**config.mk**
```make
export PLATFORM = asap7
export DESIGN_NAME = fifo_drain_ctrl
export DESIGN_NICKNAME = d
export VERILOG_FILES = /design/src/rtl/fifo_drain_ctrl.sv
export SDC_FILE = /design/constraint.sdc
export NUM_CORES = 1
export LEC_CHECK = 0
export BUFFER_PORTS_ARGS = -buffer_cell BUFx2_ASAP7_75t_R
export CAP_MARGIN = 20
export CORE_MARGIN = 1
export CORE_UTILIZATION = 50
export CORNER = TC
export DETAILED_ROUTE_END_ITERATION = 7
export GPL_ROUTABILITY_DRIVEN = 0
export HOLD_SLACK_MARGIN = 8.0
export PLACE_DENSITY = 0.74
export SLEW_MARGIN = 40
export SYNTH_ARGS = -nofsm -noshare
export SYNTH_HDL_FRONTEND = slang
export SYNTH_SLANG_ARGS = --single-unit
```
**constraint.sdc**
```tcl
# times in ps, capacitances in fF
create_clock -name clk_i -period 440 [get_ports clk_i]
set_input_delay 0 -clock clk_i [delete_from_list [all_inputs] [get_ports clk_i]]
set_output_delay 0 -clock clk_i [all_outputs]
set_load 3 [all_outputs]
```
**src/rtl/fifo_drain_ctrl.sv**
```systemverilog
// Read-side master for the 32-bit synchronous FIFO: drains burst_len words on start
// and replays them on a valid/ready stream through a 2-entry skid buffer.
module fifo_drain_ctrl #(
   parameter int unsigned DATA_W = 32,
   parameter int unsigned LEN_W  = 8
) (
   input  logic              clk_i,
   input  logic              rst_ni,
   input  logic              start_i,
   input  logic [LEN_W-1:0]  burst_len_i,
   output logic              busy_o,
   output logic              done_o,
   input  logic              fifo_empty_i,
   output logic              fifo_rd_o,
   input  logic [DATA_W-1:0] fifo_data_i,
   output logic              m_valid_o,
   input  logic              m_ready_i,
   output logic [DATA_W-1:0] m_data_o,
   output logic [1:0]        state_o,
   output logic [1:0]        occ_o
);

   localparam logic [1:0] S_IDLE  = 2'd0;
   localparam logic [1:0] S_RUN   = 2'd1;
   localparam logic [1:0] S_DRAIN = 2'd2;
   localparam logic [1:0] S_DONE  = 2'd3;

   localparam logic [LEN_W-1:0] LEN_ZERO = '0;
   localparam logic [LEN_W-1:0] LEN_ONE  = LEN_W'(1);

   logic [1:0]        state_q, state_d;
   logic [LEN_W-1:0]  rd_left_q, rd_left_d;
   logic [LEN_W-1:0]  out_left_q, out_left_d;
   logic              inflight_q, inflight_d;
   logic [1:0]        occ_q, occ_d;
   logic [DATA_W-1:0] buf0_q, buf0_d;
   logic [DATA_W-1:0] buf1_q, buf1_d;

   logic       pop;
   logic       capture;
   logic       rd;
   logic       room;
   logic [1:0] occ_after_pop;

   // Output stream: a word transfers on every rising edge where m_valid_o and
   // m_ready_i are both high; m_data_o is held stable while valid waits on ready.
   assign pop     = (occ_q != 2'd0) && m_ready_i;
   assign capture = inflight_q;

   // Buffer slots still free once this cycle's capture and pop have settled.
   assign room = (({1'b0, occ_q} + {2'b00, inflight_q}) - {2'b00, pop}) < 3'd2;

   assign rd = (state_q == S_RUN) && !fifo_empty_i && (rd_left_q != LEN_ZERO) && room;

   always_comb begin
      state_d    = state_q;
      rd_left_d  = rd_left_q;
      out_left_d = out_left_q;

      if (rd) begin
         rd_left_d = rd_left_q - LEN_ONE;
      end
      if (pop && (out_left_q != LEN_ZERO)) begin
         out_left_d = out_left_q - LEN_ONE;
      end

      case (state_q)
         S_IDLE: begin
            if (start_i) begin
               if (burst_len_i != LEN_ZERO) begin
                  rd_left_d  = burst_len_i;
                  out_left_d = burst_len_i;
                  state_d    = S_RUN;
               end else begin
                  state_d = S_DONE;
               end
            end
         end
         S_RUN: begin
            if (rd && (rd_left_q == LEN_ONE)) begin
               state_d = S_DRAIN;
            end
         end
         S_DRAIN: begin
            if (pop && (out_left_q == LEN_ONE)) begin
               state_d = S_DONE;
            end
         end
         default: begin
            state_d = S_IDLE;
         end
      endcase
   end

   always_comb begin
      buf0_d        = buf0_q;
      buf1_d        = buf1_q;
      occ_after_pop = occ_q - {1'b0, pop};

      if (pop && (occ_q == 2'd2)) begin
         buf0_d = buf1_q;
      end
      // The returning word lands behind whatever survives this cycle's pop.
      if (capture) begin
         if (occ_after_pop == 2'd0) begin
            buf0_d = fifo_data_i;
         end else begin
            buf1_d = fifo_data_i;
         end
      end

      occ_d      = occ_after_pop + {1'b0, capture};
      inflight_d = rd;
   end

   always_ff @(posedge clk_i or negedge rst_ni) begin
      if (!rst_ni) begin
         state_q    <= S_IDLE;
         rd_left_q  <= '0;
         out_left_q <= '0;
         inflight_q <= 1'b0;
         occ_q      <= 2'd0;
         buf0_q     <= '0;
         buf1_q     <= '0;
      end else begin
         state_q    <= state_d;
         rd_left_q  <= rd_left_d;
         out_left_q <= out_left_d;
         inflight_q <= inflight_d;
         occ_q      <= occ_d;
         buf0_q     <= buf0_d;
         buf1_q     <= buf1_d;
      end
   end

   assign fifo_rd_o = rd;
   assign m_valid_o = (occ_q != 2'd0);
   assign m_data_o  = buf0_q;
   assign busy_o    = (state_q == S_RUN) || (state_q == S_DRAIN);
   assign done_o    = (state_q == S_DONE);
   assign state_o   = state_q;
   assign occ_o     = occ_q;

endmodule

```
**asap7_excerpts/config.mk**
```make
# From asap7/config.mk (excerpt)
# The design's config.mk overrides what is set with ?=.
export DONT_USE_CELLS          = *x1p*_ASAP7* *xp*_ASAP7*
export DONT_USE_CELLS          += SDF* ICG*
export PLACE_DENSITY ?= 0.60
export MIN_ROUTING_LAYER       ?= M2
export MIN_CLK_ROUTING_LAYER   ?= M4
export MAX_ROUTING_LAYER       ?= M7
```
**asap7_excerpts/tech.lef**
```lef
# From asap7/lef/asap7_tech_1x_201209.lef (excerpt)
LAYER M1
  TYPE ROUTING ;
  DIRECTION VERTICAL ;
  PITCH 0.036 ;
  WIDTH 0.018 ;
END M1
LAYER M2
  TYPE ROUTING ;
  DIRECTION HORIZONTAL ;
  WIDTH 0.018 ;
  PITCH 0.045 0.036 ;
END M2
LAYER M3
  TYPE ROUTING ;
  DIRECTION VERTICAL ;
  PITCH 0.036 ;
  WIDTH 0.018 ;
END M3
LAYER M4
  TYPE ROUTING ;
  DIRECTION HORIZONTAL ;
  PITCH 0.048 ;
  WIDTH 0.024 ;
END M4
LAYER M5
  TYPE ROUTING ;
  DIRECTION VERTICAL ;
  PITCH 0.048 ;
  WIDTH 0.024 ;
END M5
LAYER M6
  TYPE ROUTING ;
  DIRECTION HORIZONTAL ;
  PITCH 0.064 ;
  WIDTH 0.032 ;
END M6
LAYER M7
  TYPE ROUTING ;
  DIRECTION VERTICAL ;
  PITCH 0.064 ;
  WIDTH 0.032 ;
  TYPE ROUTING ;
  DIRECTION VERTICAL ;
END M7
# From asap7/lef/asap7sc7p5t_28_R_1x_220121a.lef (excerpt)
SITE asap7sc7p5t
  CLASS CORE ;
  SIZE 0.054 BY 0.270 ;
END asap7sc7p5t
```
**asap7_excerpts/setRC.tcl**
```tcl
# From asap7/setRC.tcl (excerpt)
# kohm/um and fF/um, for estimates until the routed wires are extracted.
set_layer_rc -layer M2 -resistance 4.62311E-02 -capacitance 1.84542E-01
set_layer_rc -layer M3 -resistance 3.63251E-02 -capacitance 1.53955E-01
set_layer_rc -layer M4 -resistance 2.03083E-02 -capacitance 1.89434E-01
set_layer_rc -layer M5 -resistance 1.93005E-02 -capacitance 1.71593E-01
set_layer_rc -layer M6 -resistance 1.18619E-02 -capacitance 1.76146E-01
set_layer_rc -layer M7 -resistance 1.25311E-02 -capacitance 1.47030E-01
set_wire_rc -signal -resistance 3.23151E-02 -capacitance 1.73323E-01
set_wire_rc -clock -resistance 5.13971E-02 -capacitance 1.44549E-01
```
**asap7_excerpts/cells.lib**
```liberty
/* An excerpt, not the whole library; the values are those that the flow read. It holds, for a
   selection of cell families, the type with the most total area after synthesis (run 1). It also
   covers part of the worst setup path after synthesis (run 1). Some of that path's arcs have their
   delay table, with only the index points near the path's slews and loads. Of an arc's conditions,
   only those that set its delay on the path are kept. The other tables are samples, cut to their
   first index points. Units and nominal conditions, the same in each file, are given once. Other
   cells, attributes and tables are omitted. */
/* asap7/lib/NLDM/asap7sc7p5t_AO_RVT_TT_nldm_211120.lib.gz */
library (asap7sc7p5t_AO_RVT_TT_nldm_211120) {
  delay_model : table_lookup;
  capacitive_load_unit (1,ff);
  leakage_power_unit : "1pW";
  time_unit : "1ps";
  voltage_unit : "1V";
  nom_temperature : 25;
  nom_voltage : 0.7;
  operating_conditions (PVT_0P7V_25C) {
    process : 1;
    temperature : 25;
    voltage : 0.7;
  }
  lu_table_template (delay_template_7x7_x1) {
    variable_1 : input_net_transition;
    variable_2 : total_output_net_capacitance;
  }
  cell (AO221x1_ASAP7_75t_R) {
    area : 0.1458;
    leakage_power () {
      value : 116.07;
    }
    pin (Y) {
      direction : output;
      function : "(A1 * A2) + (B1 * B2) + (C)";
    }
    pin (A1) {
      direction : input;
      capacitance : 0.47191;
    }
    pin (A2) {
      direction : input;
      capacitance : 0.437606;
    }
    pin (B1) {
      direction : input;
      capacitance : 0.517836;
    }
    pin (B2) {
      direction : input;
      capacitance : 0.484954;
    }
    pin (C) {
      direction : input;
      capacitance : 0.481658;
    }
  }
  cell (AOI211x1_ASAP7_75t_R) {
    area : 0.17496;
    pin (Y) {
      direction : output;
      function : "(!A1 * !B * !C) + (!A2 * !B * !C)";
      timing () {
        related_pin : "C";
        timing_sense : negative_unate;
        timing_type : combinational;
        when : "(!A1 * A2 * !B)";
        cell_rise (delay_template_7x7_x1) {
          index_1 ("5, 10, 20");
          index_2 ("1.44, 2.88, 5.76, 11.52");
          values ( \
            "16.4397, 24.8735, 41.5885, 74.89", \
            "17.7843, 26.2581, 42.9843, 76.292", \
            "20.7176, 29.0592, 45.8509, 79.2065" \
          );
        }
      }
    }
    pin (A1) {
      direction : input;
      capacitance : 0.821352;
    }
    pin (A2) {
      direction : input;
      capacitance : 0.905058;
    }
    pin (B) {
      direction : input;
      capacitance : 0.880672;
    }
    pin (C) {
      direction : input;
      capacitance : 0.96419;
    }
  }
}
/* asap7/lib/NLDM/asap7sc7p5t_INVBUF_RVT_TT_nldm_220122.lib.gz */
library (asap7sc7p5t_INVBUF_RVT_TT_nldm_211120) {
  lu_table_template (delay_template_7x7_x1) {
    variable_1 : input_net_transition;
    variable_2 : total_output_net_capacitance;
  }
  cell (BUFx6f_ASAP7_75t_R) {
    area : 0.1458;
    pin (Y) {
      direction : output;
      function : "A";
      timing () {
        related_pin : "A";
        timing_sense : positive_unate;
        timing_type : combinational;
        cell_fall (delay_template_7x7_x1) {
          index_1 ("10, 20");
          index_2 ("2.88, 5.76");
          values ( \
            "17.6858, 19.9362", \
            "21.2604, 23.4789" \
          );
        }
      }
    }
    pin (A) {
      direction : input;
      capacitance : 1.20287;
    }
  }
  cell (INVx4_ASAP7_75t_R) {
    area : 0.08748;
    pin (Y) {
      direction : output;
      function : "!A";
      timing () {
        related_pin : "A";
        timing_sense : negative_unate;
        timing_type : combinational;
        cell_fall (delay_template_7x7_x1) {
          index_1 ("40, 80");
          index_2 ("2.88, 5.76, 11.52");
          values ( \
            "12.6876, 17.405, 24.3913", \
            "16.5167, 23.0462, 32.7445" \
          );
        }
      }
    }
    pin (A) {
      direction : input;
      capacitance : 2.33645;
    }
  }
}
/* asap7/lib/NLDM/asap7sc7p5t_SEQ_RVT_TT_nldm_220123.lib */
library (asap7sc7p5t_SEQ_RVT_TT_nldm_220123) {
  power_lut_template (passive_power_template_7x1) {
    variable_1 : input_transition_time;
  }
  cell (DFFASRHQNx1_ASAP7_75t_R) {
    area : 0.37908;
    leakage_power () {
      value : 288.555;
    }
    pin (QN) {
      direction : output;
      function : "IQN";
    }
    pin (CLK) {
      direction : input;
      capacitance : 0.462899;
      internal_power () {
        when : "(!D * !RESETN * !SETN * !QN)";
        rise_power (passive_power_template_7x1) {
          index_1 ("5, 10");
          values ( \
            "0.267014, 0.264108" \
          );
        }
      }
    }
    pin (D) {
      direction : input;
      capacitance : 0.561679;
    }
    pin (RESETN) {
      direction : input;
      capacitance : 0.73979;
    }
    pin (SETN) {
      direction : input;
      capacitance : 1.07945;
    }
    ff (IQN,IQNN) {
      clear : "!SETN";
      clocked_on : "CLK";
      next_state : "!D";
      preset : "!RESETN";
    }
  }
}
/* asap7/lib/NLDM/asap7sc7p5t_SIMPLE_RVT_TT_nldm_211120.lib.gz */
library (asap7sc7p5t_SIMPLE_RVT_TT_nldm_211120) {
  lu_table_template (delay_template_7x7_x1) {
    variable_1 : input_net_transition;
    variable_2 : total_output_net_capacitance;
  }
  power_lut_template (power_template_7x7_x1) {
    variable_1 : input_transition_time;
    variable_2 : total_output_net_capacitance;
  }
  cell (NOR2x1_ASAP7_75t_R) {
    area : 0.08748;
    leakage_power () {
      value : 82.0628;
    }
    pin (Y) {
      direction : output;
      function : "(!A * !B)";
      internal_power () {
        related_pin : "B";
        rise_power (power_template_7x7_x1) {
          index_1 ("5, 10");
          index_2 ("0.72, 1.44, 2.88");
          values ( \
            "0.228081, 0.232551, 0.235763", \
            "0.22085, 0.227728, 0.229636" \
          );
        }
      }
    }
    pin (A) {
      direction : input;
      capacitance : 1.00136;
    }
    pin (B) {
      direction : input;
      capacitance : 1.01718;
    }
  }
  cell (OR3x1_ASAP7_75t_R) {
    area : 0.08748;
    pin (Y) {
      direction : output;
      function : "(A) + (B) + (C)";
      timing () {
        related_pin : "A";
        timing_sense : positive_unate;
        timing_type : combinational;
        cell_fall (delay_template_7x7_x1) {
          index_1 ("20, 40");
          index_2 ("0.72, 1.44");
          values ( \
            "29.6559, 33.2429", \
            "35.1281, 38.7962" \
          );
        }
      }
    }
    pin (A) {
      direction : input;
      capacitance : 0.591509;
    }
    pin (B) {
      direction : input;
      capacitance : 0.553062;
    }
    pin (C) {
      direction : input;
      capacitance : 0.553348;
    }
  }
  cell (XNOR2x1_ASAP7_75t_R) {
    area : 0.17496;
    pin (Y) {
      direction : output;
      function : "(A * B) + (!A * !B)";
      timing () {
        related_pin : "B";
        timing_sense : positive_unate;
        timing_type : combinational;
        when : "A";
        cell_rise (delay_template_7x7_x1) {
          index_1 ("40, 80");
          index_2 ("0.72, 1.44, 2.88");
          values ( \
            "26.5616, 28.6793, 32.3506", \
            "32.2689, 34.4642, 38.1911" \
          );
        }
      }
    }
    pin (A) {
      direction : input;
      capacitance : 1.51956;
    }
    pin (B) {
      direction : input;
      capacitance : 1.51635;
    }
  }
}
```
# [Use of the excerpt's cells after synthesis (run 1)]
[synth_cells_by_type] cell_type="DFFASRHQNx1" n=85 area_um2=32.222
[synth_cells_by_type] cell_type="NOR2x1" n=67 area_um2=5.861
[synth_cells_by_type] cell_type="AO221x1" n=33 area_um2=4.811
[synth_cells_by_type] cell_type="OR3x1" n=6 area_um2=0.525
[synth_cells_by_type] cell_type="XNOR2x1" n=2 area_um2=0.350
[synth_cells_by_type] cell_type="AOI211x1" n=1 area_um2=0.175
[synth_cells_by_type] cell_type="BUFx6f" n=1 area_um2=0.146
[synth_cells_by_type] cell_type="INVx4" n=1 area_um2=0.087
[synth_cells_by_type] cell_type="other types (24)" n=178 area_um2=15.265
[synth_cells_by_type] cell_type="all cells" n=374 area_um2=59.443

# [Worst setup path after synthesis (run 1), arc by arc]
# Ideal clock, no wire load.
[synth_launch] kind="register -> register" launch_clock_arrival_ps=0.0
[synth_path_arcs] cell_type="DFFASRHQNx1" pins="CLK to QN" edge_in_out="rise to rise" in_slew_ps=0.0 fanout=6 load_cap_fF=6.25 cell_delay_ps=79.5 out_arrival_ps=79.5
[synth_path_arcs] cell_type="INVx4" pins="A to Y" edge_in_out="rise to fall" in_slew_ps=67.3 fanout=3 load_cap_fF=4.16 cell_delay_ps=17.9 out_arrival_ps=97.4
[synth_path_arcs] cell_type="OR3x1" pins="A to Y" edge_in_out="fall to fall" in_slew_ps=20.7 fanout=1 load_cap_fF=1.20 cell_delay_ps=32.3 out_arrival_ps=129.7
[synth_path_arcs] cell_type="BUFx6f" pins="A to Y" edge_in_out="fall to fall" in_slew_ps=15.3 fanout=8 load_cap_fF=5.21 cell_delay_ps=21.4 out_arrival_ps=151.0
[synth_path_arcs] cell_type="AOI211x1" pins="C to Y" edge_in_out="fall to rise" in_slew_ps=10.7 fanout=3 load_cap_fF=5.07 cell_delay_ps=39.2 out_arrival_ps=190.2
[synth_path_arcs] cell_type="XNOR2x1" pins="B to Y" edge_in_out="rise to rise" in_slew_ps=75.1 fanout=1 load_cap_fF=0.58 cell_delay_ps=31.2 out_arrival_ps=221.3
[synth_path_arcs] cell_type="AO22x2" pins="B2 to Y" edge_in_out="rise to rise" in_slew_ps=24.0 fanout=1 load_cap_fF=0.56 cell_delay_ps=24.8 out_arrival_ps=246.2
[synth_capture] arrival_time_ps=246.2 t_required_ps=421.1 slack_ps=174.9

==> results of run 1 <==
==> critical path, delay by kind of cell (launching register included) <==
family	cells	cell delay [ps]
and+or+nand+nor	2	118
DFF	1	89
AOI/OAI and AO/OA	2	89
buffers and inverters	1	19
==> repair_timing <==
action                                  4_1_cts  5_1_grt
hold endpoints to repair                    124       75
hold buffers                                126       62
setup buffers                                 0        0
endpoints found under the setup margin        0        0
==> kinds of logic after synthesis <==
group | count (synthesis) | share of synthesized area (%)
simple gates | 109 | 16.8
compound gates | 96 | 19.0
flops | 85 | 54.2
buf+inv | 71 | 6.65
xor+xnor | 12 | 3.29
other cells | 1 | 0.0736
==> cell usage after synthesis, types with 2 or more instances <==
library cell and number:
BUFx3 7, INVx1 48, OR5x1 3, BUFx2 13, AO32x1 2, AO221x1 33, DFFASRHQNx1 85, AND3x1 8
OA211x2 3, AO22x2 9, XNOR2x1 2, OR3x1 6, OR4x1 5, XNOR2x2 7, NOR2x1 67, AND4x1 5
AO21x1 39, AND2x2 6, XOR2x2 3, NAND2x1 5, AOI21x1 2, OA21x2 6
==> power by group through the flow <==
stage	logic, mW	registers, mW	clock network (mW)
6_report	0.571	0.472	0.147
4_1_cts	0.553	0.471	0.147
3_5_place_dp	0.477	0.478	0
3_3_place_gp	0.471	0.475	0
5_1_grt	0.599	0.480	0.154
2_1_floorplan	0.388	0.467	0
==> worst max path at each step <==
stage / from / end / cells past startpoint
2_1_floorplan: state_o[1] / rd_left_q[0] / 6
3_3_place_gp: occ_o[0] / m_data_o[15] / 5
3_5_place_dp: occ_o[0] / m_data_o[15] / 5
4_1_cts: occ_o[0] / m_data_o[10] / 5
5_1_grt: occ_o[0] / m_data_o[12] / 5
6_report: occ_o[0] / m_data_o[12] / 5
==> per-layer routing <==
| metal | vias up | GRT usage [%] |
|---|---|---|
| M1 | 1894 | - |
| M2 | 2667 | 19.3 |
| M3 | 345 | 19.9 |
| M4 | 60 | 3.15 |
| M5 | 0 | 3.06 |
| M6 | 0 | 0 |
| M7 | - | 0 |
==> cell type report <==
cell class	instances	area (µm²)
clock buffers	12	1.47
clock inverters	4	0.350
fillers	548	31.3
inverters	50	2.25
multi-input cells	217	23.2
flip-flops and latches	85	32.2
well taps	80	2.33
tie cells	85	3.72
repair buffers	277	20.4
==> stage by stage <==
stage	instances	area (µm²)
after CTS	748	81.4
after global placement	606	70.4
after global routing	810	85.9
after detailed placement	606	70.4
after floorplan	458	63.1
final	810	85.9
==> registers in the layout, indices dropped and copies added, names as in the netlist <==
register and flops:
buf1_q 32, capture 1, m_data_o 32, occ_o 2, out_left_q 8, rd_left_q 8
state_o 2
==> metrics.md, run 1 <==
| Metric | Value |
|---|---|
| Routed wire length | `1340 µm` |
| Drt pass-1 iters | `4` |
| Start of the worst register-to-register path | `occ_o[0]` |
| Post-route ant nets | `0` |
| Cell depth of the worst hold path | `5` |
| Most Frequent Cell on Critical Path | `AND2x2` |
| Area growth, synth to finish | `44.6%` |
| Synthesis warning total | `1` |
| Critical path startpoint category | `flip-flop` |
| Reg2reg end | `m_data_o[12]` |
| Yosys top cell by area | `DFFASRHQNx1` |
| CTS tree | `done` |
| Clock share of power | `12.3%` |
| Residual DRC count | `0` |
| Wire per inst | `1.65 µm` |
| R2R depth | `5` |
| Root Buffer | `BUFx4` |
| Synth cell types | `32` |
| Setup violations, final | `0` |
| Final WS setup | `97.2 ps` |
| Core area | `117 µm²` |
| Logic pwr share | `48.0%` |
| Top sig layer | `M5` |
| Cell internal pwr | `0.755 mW` |
| CP endpoint kind | `flip-flop` |
| Synth Area per Inst | `0.159 µm²` |
| Skew-Pair Late Insertion Delay | `65 ps` |
| Fin nets | `770` |
| All-layer global routing usage | `9.27%` |
| GRT Residual Overflow | `0` |
| Clk buf depth | `2` |
| Pwr dens | `13800 nW/µm²` |
| Crit-path cells | `OA21x2 > AND2x2 > INVx1 > AND2x2 > AO221x1` |
| Hold Crit Class | `input port to flip-flop` |
| WL M2 | `418 µm` |
| Net Sw Power | `0.435 mW` |
| M3 wire length | `714 µm` |
| Antenna diodes | `0` |
| I/O Buffers | `84` |
| H-tree depth | `3` |
| Required @ worst endpoint | `487 ps` |
| TritonCTS Buffers | `9` |
| FF-to-FF setup slack | `97 ps` |
| Clock period minus worst slack | `343 ps` |
| Row Count | `40` |
| Synthesized cell area | `59.4 µm²` |
| Cells after synthesis | `374` |
| VDD IR max | `0.00760 V` |
| Ys flop type | `DFFASRHQNx1` |
| Crit-path max cell delay | `89 ps` |
| Io pins | `85` |
| Initial DRC count | `168` |
| Global-route wire length before repair | `2010 µm` |
| Sequential element share of the synthesized area | `54.2%` |
| Switching Share | `36.5%` |
| Max-cap violations | `0` |
| Post-synthesis register bit count | `85` |
| Min-delay src | `fifo_data_i[21]` |
| Status | `complete, no violations` |
| Largest net degree at the start of global routing | `68` |
| Critical path peak fanout | `33` |
| Via count | `4966` |
| Chip height | `12.9 µm` |
| Crit path DAT | `390 ps` |
| Layout cell share with drive strength beyond 1 | `45.3%` |
| Synth top area cells | `DFFASRHQNx1, NOR2x1, AO221x1` |
| P_leak | `54.7 nW` |
| Die width | `12.9 µm` |
| Critical path type | `flip-flop to flip-flop` |
| Post-synth ARST share | `100%` |
| Commonest non-fill, non-tap cell in the layout | `BUFx2` |
| RSZ-0062 raised after global routing | `no` |
| Slew @ Worst Pin | `125 ps` |
| Final Hold Viols | `0` |
| Hold_ws | `10.9 ps` |
| Most frequent cells in the layout | `BUFx2, DFFASRHQNx1, TIEHIx1` |
| Cts repair resizes | `0` |
| Proportion of netlist area held by the largest area contributor | `54.2%` |
| Die footprint | `166 µm²` |
| Period utilization | `77.9%` |
| Post-detail-place hpwl | `806 µm` |
| Total power | `1.19 mW` |
| Fin. max-slew vios | `0` |
| Sink Count | `85` |
| Final Util | `73.3%` |
| Vias per inst | `6.13` |
| F_max | `2.92 GHz` |
| Worst relative slew slack | `61.1%` |
| Worst Skew | `4.04 ps` |
| Seq pwr share | `39.7%` |
| Clock-pin slew on the worst setup and hold paths | `25 ps` |
| DP Worst Slack | `102 ps` |
| Hold Path Sink | `m_data_o[21]` |
| Vias in the first global route | `4540` |
| Starting Density | `50.7%` |
| CP max stage cell | `DFFASRHQNx1` |
| Detailed-routed wire length on M4 | `155 µm` |
| Final setup TNS | `0 ps` |
Power figures use the tool's default switching activity.
==> inputs of run 2 (changes only) <==
ABC_AREA = 1   (was not set)
clock period = 327 ps   (was 440 ps; I/O delays follow)
==> run 2 against run 1 <==
  * Maximum frequency rose by 11%
  * Sequential cell count unchanged
  * Global-route usage up 0.31 points
  * Critical path depth rose by 2
  * Utilization decreased by 0.54 points
  * Total power is 44% higher
  * Die area grew 5.3%
  * Non-clock buffer count unchanged
  * Combinational power up 53%
  * Area after synthesis up 6.3%
  * Clock power increased by 35%
==> metrics.md, run 2 <==
| Metric | Value |
|---|---|
| Status | `complete, no violations` |
| Post-route ant nets | `0 (unchanged)` |
| Reg2reg end | `rd_left_q[5]` |
| Post-route insts no fill | `845 (+4.3%)` |
| Total power | `1.71 mW (+44%)` |
| Post-CTS Repair Setup Buffers | `0 (unchanged)` |
| Hold Path Sink | `m_data_o[16]` |
| Synthesis warning total | `1 (unchanged)` |
| CP max stage cell | `DFFASRHQNx1` |
| CP endpoint kind | `flip-flop` |
| Crit path DAT | `356 ps (-34 ps)` |
| VDD IR max | `0.0111 V (+46%)` |
| RSZ-0062 raised after global routing | `no` |
| CTS tree | `done` |
| H-tree depth | `3 (unchanged)` |
| Ys flop type | `DFFASRHQNx1` |
| Most frequent cells in the layout | `BUFx2, DFFASRHQNx1, TIEHIx1` |
| Sequential element share of the synthesized area | `51.0% (-3.2 points)` |
| Proportion of netlist area held by the largest area contributor | `51.0% (-3.2 points)` |
| Area growth, synth to finish | `42.6%` |
| Starting Density | `51.1% (+0.35 points)` |
| Row Count | `41 (+2.5%)` |
| Critical path startpoint category | `flip-flop` |
| Crit-path cells | `OA21x2 > OAI21x1 > NOR2x2 > NAND2x1 > XNOR2x2 > OAI21x1 > BUFx2` |
| Critical path type | `flip-flop to flip-flop` |
| Wire per inst | `1.66 µm (+0.45%)` |
| Required @ worst endpoint | `375 ps (-112 ps)` |
| Clk buf depth | `2 (unchanged)` |
| M3 wire length | `712 µm (-0.28%)` |
| Inst Count DP | `646 (+6.6%)` |
| Commonest non-fill, non-tap cell in the layout | `BUFx2` |
| Core area | `124 µm² (+5.6%)` |
| Fin nets | `803 (+4.3%)` |
| Crit-path max cell delay | `87 ps (-2 ps)` |
| Slew @ Worst Pin | `115 ps (-9.79 ps)` |
| Pwr dens | `19000 nW/µm² (+37%)` |
| Start of the worst register-to-register path | `occ_o[0]` |
| Antenna diodes | `0 (unchanged)` |
| F_max | `3.25 GHz (+11%)` |
| WL M2 | `463 µm (+11%)` |
| Die footprint | `175 µm² (+5.3%)` |
| Io pins | `85 (unchanged)` |
| Chip height | `13.2 µm (+2.6%)` |
| Fin. max-slew vios | `0 (unchanged)` |
| Worst Skew | `4.28 ps (+0.248 ps)` |
| Final setup TNS | `0 ps (unchanged)` |
| CP delay by family, top | `flip-flops` |
| Post-synthesis register bit count | `85 (unchanged)` |
| Min-delay src | `fifo_data_i[16]` |
| Synthesized cell area | `63.2 µm² (+6.3%)` |
| Cells after synthesis | `405 (+8.3%)` |
| Layout cell share with drive strength beyond 1 | `48.1% (+2.8 points)` |
| R2R depth | `7 (+2)` |
| Post-synth top cells | `DFFASRHQNx1, INVx1, NAND2x1` |
| Clock-pin slew on the worst setup and hold paths | `27 ps (+2 ps)` |
| Via count | `5227 (+5.3%)` |
| Final Hold Viols | `0 (unchanged)` |
| Cell depth of the worst hold path | `5 (unchanged)` |
| Setup violations, final | `0 (unchanged)` |
| Routed wire length | `1400 µm (+4.8%)` |
| Clock period minus worst slack | `308 ps (-35.0 ps)` |
| Vias per inst | `6.19 (+0.90%)` |
| Yosys top cell by area | `DFFASRHQNx1` |
| Vias in the first global route | `4841 (+6.6%)` |
| Post-detail-place hpwl | `856 µm (+6.2%)` |
| Residual DRC count | `0 (unchanged)` |
| Post-synth ARST share | `100% (unchanged)` |
| Skew-Pair Late Insertion Delay | `64 ps (about the same)` |
| Critical path buffer and inverter count | `1 (unchanged)` |
| I/O Buffers | `84 (unchanged)` |
| Initial DRC count | `140 (-17%)` |
| All-layer global routing usage | `9.57% (+0.31 points)` |
| Global-route wire length before repair | `2230 µm (+11%)` |
| Most Frequent Cell on Critical Path | `OAI21x1` |
| FF-to-FF setup slack | `19 ps (-78 ps)` |
| Hold_ws | `10.6 ps (-0.266 ps)` |
| Root Buffer | `BUFx4` |
| Sink Count | `85 (unchanged)` |
| Largest net degree at the start of global routing | `63 (-7.4%)` |
| GRT Residual Overflow | `0 (unchanged)` |
| Critical path peak fanout | `14 (-58%)` |
| Max-cap violations | `0 (unchanged)` |
| Drt pass-1 iters | `4 (unchanged)` |
| Period utilization | `94.1% (+16 points)` |
| Count leader, synth | `DFFASRHQNx1` |
| Detailed-routed wire length on M4 | `174 µm (+12%)` |
| TritonCTS Buffers | `9 (unchanged)` |
| P_leak | `60.9 nW (+11%)` |
| Hold Crit Class | `input port to flip-flop` |
| Worst relative slew slack | `64.2% (+3.1 points)` |
| Synth Area per Inst | `0.156 µm² (-1.9%)` |
| Die width | `13.2 µm (+2.6%)` |
| Synth top area cells | `DFFASRHQNx1, AO221x1, NAND2x1` |
| Synth cell types | `33 (+3.1%)` |
| FILL cells | `573 (+4.6%)` |
==> run 2: changes by cell type after synthesis, moves of 5 or more <==
cell / before / now
OAI21x1: 0 / 21
AND4x1: 5 / 0
XNOR2x2: 7 / 1
INVx1: 48 / 53
OR3x1: 6 / 1
AO22x2: 9 / 0
OA21x2: 6 / 38
NOR2x1: 67 / 42
NAND2x1: 5 / 48
AO21x1: 39 / 6
==> run 2: worst max-delay path by stage <==
stage | slack, ps | cells after the start | startpoint | end
floorplan | 72 | 8 | rd_left_q[0] | rd_left_q[2]
global placement | 46 | 6 | occ_o[0] | rd_left_q[5]
detailed placement | 42 | 6 | occ_o[0] | rd_left_q[5]
CTS | 28 | 4 | occ_o[0] | fifo_rd_o
global route | 10 | 7 | occ_o[0] | rd_left_q[5]
finish | 19 | 7 | occ_o[0] | rd_left_q[5]
==> run 2: what timing repair did <==
action,in CTS,in global routing
gates resized for setup,0,0
hold buffers,133,50
hold endpoints to repair,107,41
==> run 2: worst min-delay path: cells and delay by family <==
family | cells | cell delay (ps)
AOI/OAI and AO/OA | 1 | 26
buffers and inverters | 4 | 67
==> run 2: cell type report <==
cell class | instances | area [µm²] | share of cell area (%)
clock buffer | 13 | 1.52 | 1.68
clock inverter | 3 | 0.525 | 0.583
inverter | 57 | 2.68 | 2.98
multi-input combinational | 243 | 26.3 | 29.2
sequential | 85 | 32.2 | 35.8
tap | 82 | 2.39 | 2.66
tie | 85 | 3.72 | 4.13
timing repair buffer | 277 | 20.7 | 23.0
==> run 2: power by group <==
group	switching [mW]	internal [mW]
combinational	0.427	0.445
clock	0.110	0.0891
sequential	0.112	0.525
==> run 2: logic make-up (layout without fill, tap and decap cells) <==
kind of cell / count (synthesis) / in the layout / share of synthesized area (%)
AND/OR/NAND/NOR: 130 / 130 / 19.7
AO/OA/AOI/OAI: 104 / 104 / 19.7
flip-flops: 85 / 85 / 51.0
buffers and inverters: 76 / 350 / 7.27
XOR/XNOR: 9 / 9 / 2.31
other: 1 / 85 / 0.0692
==> run 2: stage by stage <==
step	utilization, %	cell area (µm²)	setup slack (ps)
2_1_floorplan	-	66.8	71.9
3_3_place_gp	60.4	74.7	46.2
3_5_place_dp	60.4	74.7	41.9
4_1_cts	69.8	86.4	27.8
5_1_grt	72.8	90.1	10.2
6_report	72.8	90.1	19.2
==> run 2: per-layer routing <==
| metal | track usage (%) | vias up | share of wire, % |
|---|---|---|---|
| M1 | - | 1952 | - |
| M2 | 21.3 | 2823 | 33 |
| M3 | 19.7 | 399 | 51 |
| M4 | 3.17 | 53 | 12 |
| M5 | 2.96 | 0 | 3.4 |
| M6 | 0 | 0 | 0 |
| M7 | 0 | - | 0 |
